===== src/rtl/tex_pkg.sv =====
// Shared types and geometry constants for the tile-map renderer.
// The optional colour-key feature is controlled by the TEX_COLOR_KEY_EN macro.
package tex_pkg;

  // Geometry and data widths
  localparam int X_W        = 10;
  localparam int Y_W        = 10;
  localparam int TILE_LOG2  = 5;
  localparam int MAP_W_LOG2 = 4;
  localparam int MAP_H_LOG2 = 4;
  localparam int TYPE_W     = 5;
  localparam int COLOR_W    = 12;
  localparam int SB_W       = 2;

  // Derived sizes
  localparam int ADDR_W    = TYPE_W + 2 * TILE_LOG2;
  localparam int MAP_AW    = MAP_W_LOG2 + MAP_H_LOG2;
  localparam int MAP_DEPTH = 1 << MAP_AW;

  // Input-to-output latency in clock edges
  localparam int PIPE_LAT = 4;

  typedef logic [TYPE_W-1:0]  tex_type_t;
  typedef logic [COLOR_W-1:0] color_t;

  // Texel value treated as transparent when the colour key is enabled
  localparam color_t TEX_KEY_COLOR = 12'hF0F;

  // Per-pixel control bits that travel alongside the data path
  typedef struct packed {
    logic            valid;
    logic            in_map;
    logic [SB_W-1:0] sb;
  } side_t;

endpackage


===== src/rtl/tex_tile_renderer_if.sv =====
// Pixel, tile-map write, texture ROM and output signals of the renderer.
// master = the surrounding system (video timing, game logic, ROM), slave = renderer.
interface tex_tile_renderer_if;
  import tex_pkg::*;

  // Incoming pixel stream
  logic                  pix_valid;
  logic [X_W-1:0]        pix_x;
  logic [Y_W-1:0]        pix_y;
  logic [SB_W-1:0]       pix_sb;

  // Tile map write port
  logic                  map_we;
  logic [MAP_W_LOG2-1:0] map_wx;
  logic [MAP_H_LOG2-1:0] map_wy;
  tex_type_t             map_wtype;

  // External synchronous texture ROM
  logic [ADDR_W-1:0]     tex_addr;
  color_t                tex_data;

  // Rendered output
  logic                  out_valid;
  color_t                out_color;
  logic [SB_W-1:0]       out_sb;

  // Replacement colour for keyed texels
  color_t                bg_color;

  modport master (
    output pix_valid, pix_x, pix_y, pix_sb,
    output map_we, map_wx, map_wy, map_wtype,
    output tex_data, bg_color,
    input  tex_addr, out_valid, out_color, out_sb
  );

  modport slave (
    input  pix_valid, pix_x, pix_y, pix_sb,
    input  map_we, map_wx, map_wy, map_wtype,
    input  tex_data, bg_color,
    output tex_addr, out_valid, out_color, out_sb
  );

endinterface


===== src/rtl/tex_tile_map.sv =====
// Tile map storage: one write port and one synchronous read port, read-first.
// Held in flops so that reset clears every cell to tile type 0.
module tex_tile_map
  import tex_pkg::*;
(
  input  logic              clk,
  input  logic              rst,
  input  logic              we,
  input  logic [MAP_AW-1:0] waddr,
  input  tex_type_t         wtype,
  input  logic [MAP_AW-1:0] raddr,
  output tex_type_t         rtype
);

  tex_type_t mem [MAP_DEPTH];

  // Cell storage with registered read; a same-edge write is seen by the next read
  always_ff @(posedge clk or posedge rst) begin
    if (rst) begin
      // NOTE: memories are normally left unreset, but the map must come up all type 0,
      // so every entry is cleared here; this is why the map is not a RAM macro.
      for (int i = 0; i < MAP_DEPTH; i++) begin
        mem[i] <= '0;
      end
      rtype <= '0;
    end else begin
      if (we) begin
        mem[waddr] <= wtype;
      end
      // NOTE: non-blocking assignments make this read sample the pre-write
      // contents, which is exactly the read-first behaviour on a collision.
      rtype <= mem[raddr];
    end
  end

endmodule


===== src/rtl/tex_tile_renderer.sv =====
// Fixed-latency tile-map renderer: pixel -> map cell -> tile type -> texel -> colour.
// Four register stages; never stalls. Optional feature macro: TEX_COLOR_KEY_EN
// (texels equal to TEX_KEY_COLOR are replaced by bg_color).
module tex_tile_renderer
  import tex_pkg::*;
(
  input  logic               clk,
  input  logic               rst,
  tex_tile_renderer_if.slave bus
);

  // ---------------------------------------------------------------------------
  // S1: split the pixel position into cell and in-tile coordinates
  // ---------------------------------------------------------------------------
  logic [X_W-1:0] cell_x_full;
  logic [Y_W-1:0] cell_y_full;
  logic           in_map_c;

  assign cell_x_full = bus.pix_x >> TILE_LOG2;
  assign cell_y_full = bus.pix_y >> TILE_LOG2;

  // Compared at full width so far-off-map pixels cannot alias into the map
  assign in_map_c = (cell_x_full < X_W'(2 ** MAP_W_LOG2)) &&
                    (cell_y_full < Y_W'(2 ** MAP_H_LOG2));

  logic [TILE_LOG2-1:0]  s1_tx;
  logic [TILE_LOG2-1:0]  s1_ty;
  logic [MAP_W_LOG2-1:0] s1_cell_x;
  logic [MAP_H_LOG2-1:0] s1_cell_y;

  // Register in-tile texel coordinates and the map cell to look up
  always_ff @(posedge clk or posedge rst) begin
    if (rst) begin
      s1_tx     <= '0;
      s1_ty     <= '0;
      s1_cell_x <= '0;
      s1_cell_y <= '0;
    end else begin
      s1_tx     <= bus.pix_x[TILE_LOG2-1:0];
      s1_ty     <= bus.pix_y[TILE_LOG2-1:0];
      s1_cell_x <= cell_x_full[MAP_W_LOG2-1:0];
      s1_cell_y <= cell_y_full[MAP_H_LOG2-1:0];
    end
  end

  // ---------------------------------------------------------------------------
  // Control bits (valid, in_map, sideband) travel S1..S3, then feed S4
  // ---------------------------------------------------------------------------
  side_t side_q [PIPE_LAT-1];

  // Shift control bits along with the pixel; sideband moves even when invalid
  always_ff @(posedge clk or posedge rst) begin
    if (rst) begin
      for (int i = 0; i < PIPE_LAT - 1; i++) begin
        side_q[i] <= '0;
      end
    end else begin
      side_q[0] <= '{valid: bus.pix_valid, in_map: in_map_c, sb: bus.pix_sb};
      for (int i = 1; i < PIPE_LAT - 1; i++) begin
        side_q[i] <= side_q[i-1];
      end
    end
  end

  // ---------------------------------------------------------------------------
  // S2: tile type lookup; the ROM address is formed purely from flop outputs
  // ---------------------------------------------------------------------------
  tex_type_t            s2_type;
  logic [TILE_LOG2-1:0] s2_tx;
  logic [TILE_LOG2-1:0] s2_ty;

  tex_tile_map u_map (
    .clk   (clk),
    .rst   (rst),
    .we    (bus.map_we),
    .waddr ({bus.map_wy, bus.map_wx}),
    .wtype (bus.map_wtype),
    .raddr ({s1_cell_y, s1_cell_x}),
    .rtype (s2_type)
  );

  // Align texel coordinates with the registered tile type
  always_ff @(posedge clk or posedge rst) begin
    if (rst) begin
      s2_tx <= '0;
      s2_ty <= '0;
    end else begin
      s2_tx <= s1_tx;
      s2_ty <= s1_ty;
    end
  end

  assign bus.tex_addr = {s2_type, s2_ty, s2_tx};

  // ---------------------------------------------------------------------------
  // S3 is the ROM's own output register; S4 selects and registers the colour
  // ---------------------------------------------------------------------------
  color_t texel;

`ifdef TEX_COLOR_KEY_EN
  assign texel = (bus.tex_data == TEX_KEY_COLOR) ? bus.bg_color : bus.tex_data;
`else
  logic unused_bg;
  assign texel     = bus.tex_data;
  assign unused_bg = ^bus.bg_color;
`endif

  side_t           s3_side;
  logic            out_valid_q;
  color_t          out_color_q;
  logic [SB_W-1:0] out_sb_q;

  assign s3_side = side_q[PIPE_LAT-2];

  // Output stage: blank invalid and off-map pixels to black
  always_ff @(posedge clk or posedge rst) begin
    if (rst) begin
      out_valid_q <= 1'b0;
      out_color_q <= '0;
      out_sb_q    <= '0;
    end else begin
      out_valid_q <= s3_side.valid;
      out_sb_q    <= s3_side.sb;
      out_color_q <= (s3_side.valid && s3_side.in_map) ? texel : '0;
    end
  end

  assign bus.out_valid = out_valid_q;
  assign bus.out_color = out_color_q;
  assign bus.out_sb    = out_sb_q;

endmodule


===== src/flat_wrapper.sv =====
// flat-port wrapper written by rule: the top's interface ports become plain ports
module tex_tile_renderer_flat import tex_pkg::*;
  (clk, rst, bus_pix_valid, bus_pix_x, bus_pix_y, bus_pix_sb, bus_map_we, bus_map_wx, bus_map_wy, bus_map_wtype, bus_tex_data, bus_bg_color, bus_tex_addr, bus_out_valid, bus_out_color, bus_out_sb);
  tex_tile_renderer_if bus_i ();
  input  logic clk;
  input  logic rst;
  input wire logic [$bits(bus_i.pix_valid)-1:0] bus_pix_valid;
  input wire logic [$bits(bus_i.pix_x)-1:0] bus_pix_x;
  input wire logic [$bits(bus_i.pix_y)-1:0] bus_pix_y;
  input wire logic [$bits(bus_i.pix_sb)-1:0] bus_pix_sb;
  input wire logic [$bits(bus_i.map_we)-1:0] bus_map_we;
  input wire logic [$bits(bus_i.map_wx)-1:0] bus_map_wx;
  input wire logic [$bits(bus_i.map_wy)-1:0] bus_map_wy;
  input wire logic [$bits(bus_i.map_wtype)-1:0] bus_map_wtype;
  input wire logic [$bits(bus_i.tex_data)-1:0] bus_tex_data;
  input wire logic [$bits(bus_i.bg_color)-1:0] bus_bg_color;
  output wire logic [$bits(bus_i.tex_addr)-1:0] bus_tex_addr;
  output wire logic [$bits(bus_i.out_valid)-1:0] bus_out_valid;
  output wire logic [$bits(bus_i.out_color)-1:0] bus_out_color;
  output wire logic [$bits(bus_i.out_sb)-1:0] bus_out_sb;
  assign bus_i.pix_valid = bus_pix_valid;
  assign bus_i.pix_x = bus_pix_x;
  assign bus_i.pix_y = bus_pix_y;
  assign bus_i.pix_sb = bus_pix_sb;
  assign bus_i.map_we = bus_map_we;
  assign bus_i.map_wx = bus_map_wx;
  assign bus_i.map_wy = bus_map_wy;
  assign bus_i.map_wtype = bus_map_wtype;
  assign bus_i.tex_data = bus_tex_data;
  assign bus_i.bg_color = bus_bg_color;
  assign bus_tex_addr = bus_i.tex_addr;
  assign bus_out_valid = bus_i.out_valid;
  assign bus_out_color = bus_i.out_color;
  assign bus_out_sb = bus_i.out_sb;
  tex_tile_renderer u_core (.clk(clk), .rst(rst), .bus(bus_i));
endmodule

===== config.mk =====
export PLATFORM = ihp-sg13g2
export DESIGN_NAME = tex_tile_renderer_flat
export DESIGN_NICKNAME = d
export VERILOG_FILES = /design/src/rtl/tex_pkg.sv /design/src/rtl/tex_tile_renderer_if.sv /design/src/rtl/tex_tile_map.sv /design/src/rtl/tex_tile_renderer.sv /design/src/flat_wrapper.sv
export SDC_FILE = /design/constraint.sdc
export NUM_CORES = 2
export LEC_CHECK = 0
export BUFFER_PORTS_ARGS = -buffer_cell sg13g2_buf_2
export CAP_MARGIN = 20
export CELL_PAD_IN_SITES_DETAIL_PLACEMENT = 1
export CELL_PAD_IN_SITES_GLOBAL_PLACEMENT = 1
export CORE_MARGIN = 20
export CORE_UTILIZATION = 50
export CTS_BUF_LIST = sg13g2_buf_8
export DETAILED_ROUTE_END_ITERATION = 10
export GPL_TIMING_DRIVEN = 0
export PLACE_DENSITY = 0.86
export SLEW_MARGIN = 30
export SYNTH_ARGS = -nofsm -noshare
export SYNTH_HDL_FRONTEND = slang
export SYNTH_SLANG_ARGS = --single-unit

===== constraint.sdc =====
create_clock -name clk -period 40.4 [get_ports clk]
set_input_delay 4.04 -clock clk [delete_from_list [all_inputs] [get_ports clk]]
set_output_delay 4.04 -clock clk [all_outputs]
set_load 0.1 [all_outputs]

==> PnR_summary.wiki <==
{| class="wikitable"
! Metric !! Value
|-
| Transition time at the pin with the least slew margin || 933 ps
|-
| DR pass1 iterations || 5
|-
| Post-Synthesis Cells || 4402
|-
| Number of warning messages in the yosys log || 1
|-
| Post-DP HPWL || 272000 um
|-
| Die width || 521 um
|-
| Type of destination of the critical path || register
|-
| Clock skew after layout || 27.8 ps
|-
| Pwr/cell area || 23.1 nW/um2
|-
| Post-layout power || 2.91 mW
|-
| Antenna diode count || 0
|-
| Net count after synthesis || 4465
|-
| Pins Over Slew Limit || 0
|-
| Via density per instance || 8.57
|-
| Setup violation total in the final timing report || 0
|-
| Post-synthesis average cell area || 26.3 um2
|-
| Max-fanout violation count || 1
|-
| Resize count post-CTS || 0
|-
| Remaining number of nets flagged by the antenna check after routing || 0
|-
| Number of hold-repair buffers added at the cts stage || 0
|-
| Required time of the worst setup path || 40750 ps
|-
| Reg-to-Reg End || u_core.u_map.rtype[4]
|-
| Fraction of layout instances using a drive strength above 1 || 14.1%
|-
| Worst reg2reg startpoint || u_core.s1_cell_x[1]
|-
| Post-synthesis xor/xnor area fraction || 0%
|-
| Multiplexer fraction of the synthesized cell area || 30.9%
|-
| Unique cell type count in the Yosys netlist || 33
|-
| Routed length per instance || 67.9 um
|-
| Leftover overflow at the end of global routing || 0
|-
| Die Footprint || 272000 um2
|-
| Filler cell count || 12724
|-
| Routed wire length || 354000 um
|-
| Initial antenna violation count || 6
|-
| Net count, final || 5270
|-
| Max Fanout on Critical Path || 8
|-
| Number of I/O pins || 93
|-
| Cell area after placement || 120000 um2
|-
| Maximum number of buffers from clock root to sink || 4
|-
| Number of sinks handled by clock tree synthesis || 1340
|-
| Layout area overhead || 8.39%
|-
| Main combinational cell family by area after synthesis || multiplexers
|-
| Clock tree from TritonCTS || done
|-
| Number of buffers created by CTS || 217
|-
| Clock latency on the worst-skew pair || 500 ps
|-
| End point of the most critical hold path || u_core.side_q[4]
|-
| Pin count of the biggest net entering global routing || 17
|-
| WHS Path Cells || 0
|-
| Time the worst path needs with I/O delays and setup || 5600 ps
|-
| Accumulated negative setup slack || 0 ps
|-
| Overall track demand over capacity in global routing || 16.4%
|-
| Worst vdd ir || 0.550 mV
|-
| Clock transition at the register clock pins on the worst setup and hold paths after CTS || 40 ps
|-
| Buffer and inverter count on the worst path || 6
|-
| Worst hold-check path type || register to register
|-
| Iteration-0 DRC count of the detailed router || 4789
|-
| Status || complete, but fails checks
|-
| Number of setup buffers added after CTS || 0
|-
| Arrival time at the worst endpoint || 5940 ps
|-
| Synthesized flop and latch total || 1340
|-
| Cell depth of the worst flop-to-flop path || 16
|-
| Gate family responsible for the most delay along the worst path || buffers and inverters
|-
| IO Port Bufs || 68
|-
| Number of H-tree levels || 5
|-
| Chip Height || 521 um
|-
| Seq/Total Area, Yosys || 56.7%
|-
| Violated checks || fanout limit
|-
| Fraction of the mapped netlist area in simple logic gates || 4.37%
|-
| Final Hold Viols || 0
|-
| Via count of the first global-routing pass || 44497
|-
| Placeable core region || 229000 um2
|-
| Via total after detailed routing || 44697
|-
| Final RePlAce weighted congestion || 0.552
|-
| Worst-case register-to-register setup slack || 35420 ps
|-
| Hold wc startpoint || u_core.side_q[8]
|-
| Most Frequent Cell on Critical Path || sg13g2_buf_2
|-
| RSZ-0062 raised after global routing || no
|-
| Non-Filler Cell Area, Final || 126000 um2
|-
| Root buf cell || sg13g2_buf_8
|-
| Initial core utilization || 50.6%
|-
| Slowest cell delay on critical path || 540 ps
|-
| Synthesized-area fraction occupied by ao, oa, aoi and oai cells || 1.58%
|-
| Floorplan row count || 126
|-
| Startpoint type of the worst setup path || input port
|-
| Critical path, cell by cell || buf_2 -> and3_1 -> buf_1 -> nand2_1 -> buf_2 -> buf_4 -> buf_1 -> nor2_1 -> buf_2 -> mux2_1
|-
| Static leakage power || 6920 nW
|-
| Critical-path cell with the highest stage delay || sg13g2_buf_1
|-
| DRC violations left || 0
|-
| Tap cell count || 0
|-
| Crit path kind || input port to register
|-
| Peak Freq || 179 MHz
|-
| Max-cap viol count || 0
|-
| Mapped Area || 116000 um2
|-
| First-pass GRT wire length || 471000 um
|-
| Post-route fraction of the period consumed by the critical path || 13.9%
|-
| Slew headroom || 62.8%
|}
-- placed cells by master, fill, tap and decap left out, drive strengths merged, types with 13 or more instances in the layout --
cell	n
a221oi	26
mux4	312
dfrbpq	1340
nand3	49
a22oi	62
inv	17
nor2b	19
and2	40
nand4	21
nand2	129
buf	1434
mux2	1319
a21oi	38
o21ai	46
nor2	250
nor3	13
nand2b	66
or2	20
-- power by group --
part           internal [mW]  switching, mW
Combinational          0.102          0.132
Sequential              1.87         0.0237
Clock                  0.411          0.356
Total                   2.39          0.512
-- synth_stat cells --
cell                n  area [um2]
sg13g2_a21oi_1     38         345
sg13g2_buf_1      197        1430
sg13g2_nor3_1      12         109
sg13g2_or4_1        1        14.5
sg13g2_and4_1       1        14.5
sg13g2_a21o_1       1        12.7
sg13g2_and3_1       6        76.2
sg13g2_nor2_1     247        1790
sg13g2_nor2b_1     16         145
sg13g2_dfrbpq_1  1340       65600
sg13g2_mux4_1     312       11900
sg13g2_nand2b_1    66         599
sg13g2_nand3_1     49         445
sg13g2_a221oi_1    26         377
sg13g2_o21ai_1     46         417
sg13g2_or3_1        1        12.7
sg13g2_nand4_1     21         229
sg13g2_nor2_2       3        32.7
sg13g2_nor3_2       1        16.3
sg13g2_nand2_1    129         936
sg13g2_mux2_1    1319       23900
sg13g2_a22oi_1     62         673
sg13g2_buf_8       75        1770
sg13g2_inv_4        1        10.9
sg13g2_and2_1      40         363
sg13g2_nor2b_2      3        38.1
sg13g2_buf_4       69        1000
sg13g2_buf_2      264        2400
sg13g2_inv_2        4        29.0
sg13g2_nor4_1       5        54.4
sg13g2_buf_16      18         816
sg13g2_inv_1        9        49.0
sg13g2_or2_1       20         181
-- layer usage --
metal   part of all wire, %  wire (um)  global-route usage (%)  vias up
Metal1                    -          -                       -    18776
Metal2                   43     153000                    35.8    22725
Metal3                   44     156000                    26.2     2898
Metal4                   11      38600                    3.63      298
Metal5                  2.1       7420                   0.868        -
-- flip-flops by register name, indices dropped and copies added (netlist names) --
name                  cells
u_core.s1_cell_y          4
u_core.s1_ty              5
u_core.u_map.rtype        5
u_core.bus.out_sb         2
u_core.s2_ty              5
u_core.s2_tx              5
u_core.s1_cell_x          4
u_core.s1_tx              5
u_core.u_map.mem       1280
u_core.bus.out_valid      1
u_core.side_q             8
u_core.s3_side            4
u_core.bus.out_color     12
-- layout make-up --
class / count / area [um2] / area share, %
sequential: 1340 / 65600 / 52.3
buffer: 623 / 7410 / 5.90
multi-input combinational: 2425 / 42700 / 34.0
clock inverter: 3 / 18.1 / 0.0144
timing repair buffer: 586 / 4390 / 3.50
clock buffer: 225 / 5310 / 4.23
inverter: 14 / 88.9 / 0.0708
-- worst max path at each step --
| stage | from | cells after the start | end |
|---|---|---|---|
| 2_1_floorplan | rst | 1 | u_core.bus.out_color[0] |
| 3_3_place_gp | rst | 2 | u_core.bus.out_color[5] |
| 3_5_place_dp | rst | 8 | u_core.u_map.mem[1134] |
| 4_1_cts | bus_map_wx[3] | 10 | u_core.u_map.mem[1216] |
| 5_1_grt | rst | 8 | u_core.u_map.mem[1132] |
| 6_report | bus_map_wx[3] | 10 | u_core.u_map.mem[1216] |
-- worst register-to-register path, stage by stage (launching register included) --
cell             delay, ps
sg13g2_dfrbpq_1        190
sg13g2_buf_8            90
sg13g2_buf_1           260
sg13g2_buf_16          160
sg13g2_buf_1           420
sg13g2_buf_8           210
sg13g2_buf_1           550
sg13g2_buf_8           240
sg13g2_buf_1           440
sg13g2_buf_8           210
sg13g2_buf_1           380
sg13g2_buf_8           200
sg13g2_buf_1           430
sg13g2_nand3_1         180
sg13g2_nand4_1          90
sg13g2_a21oi_1         190
sg13g2_nor4_1          460
-- per-stage QoR --
step           util (%)  hold slack, ps  worst slack (ps)  instances
2_1_floorplan         -             184             13740       4402
3_3_place_gp       50.8             184              4890       4470
3_5_place_dp       52.5             185             34290       4988
4_1_cts            54.8             185             34810       5216
5_1_grt            54.8             191             34750       5216
6_report           54.8             190             34800       5216
-- logic make-up after synthesis --
family                 count (synthesis)
AOI/OAI and AO/OA                    173
buffers and inverters                637
DFF                                 1340
muxes                               1631
and+or+nand+nor                      621
(Power assumes the default switching activity.)
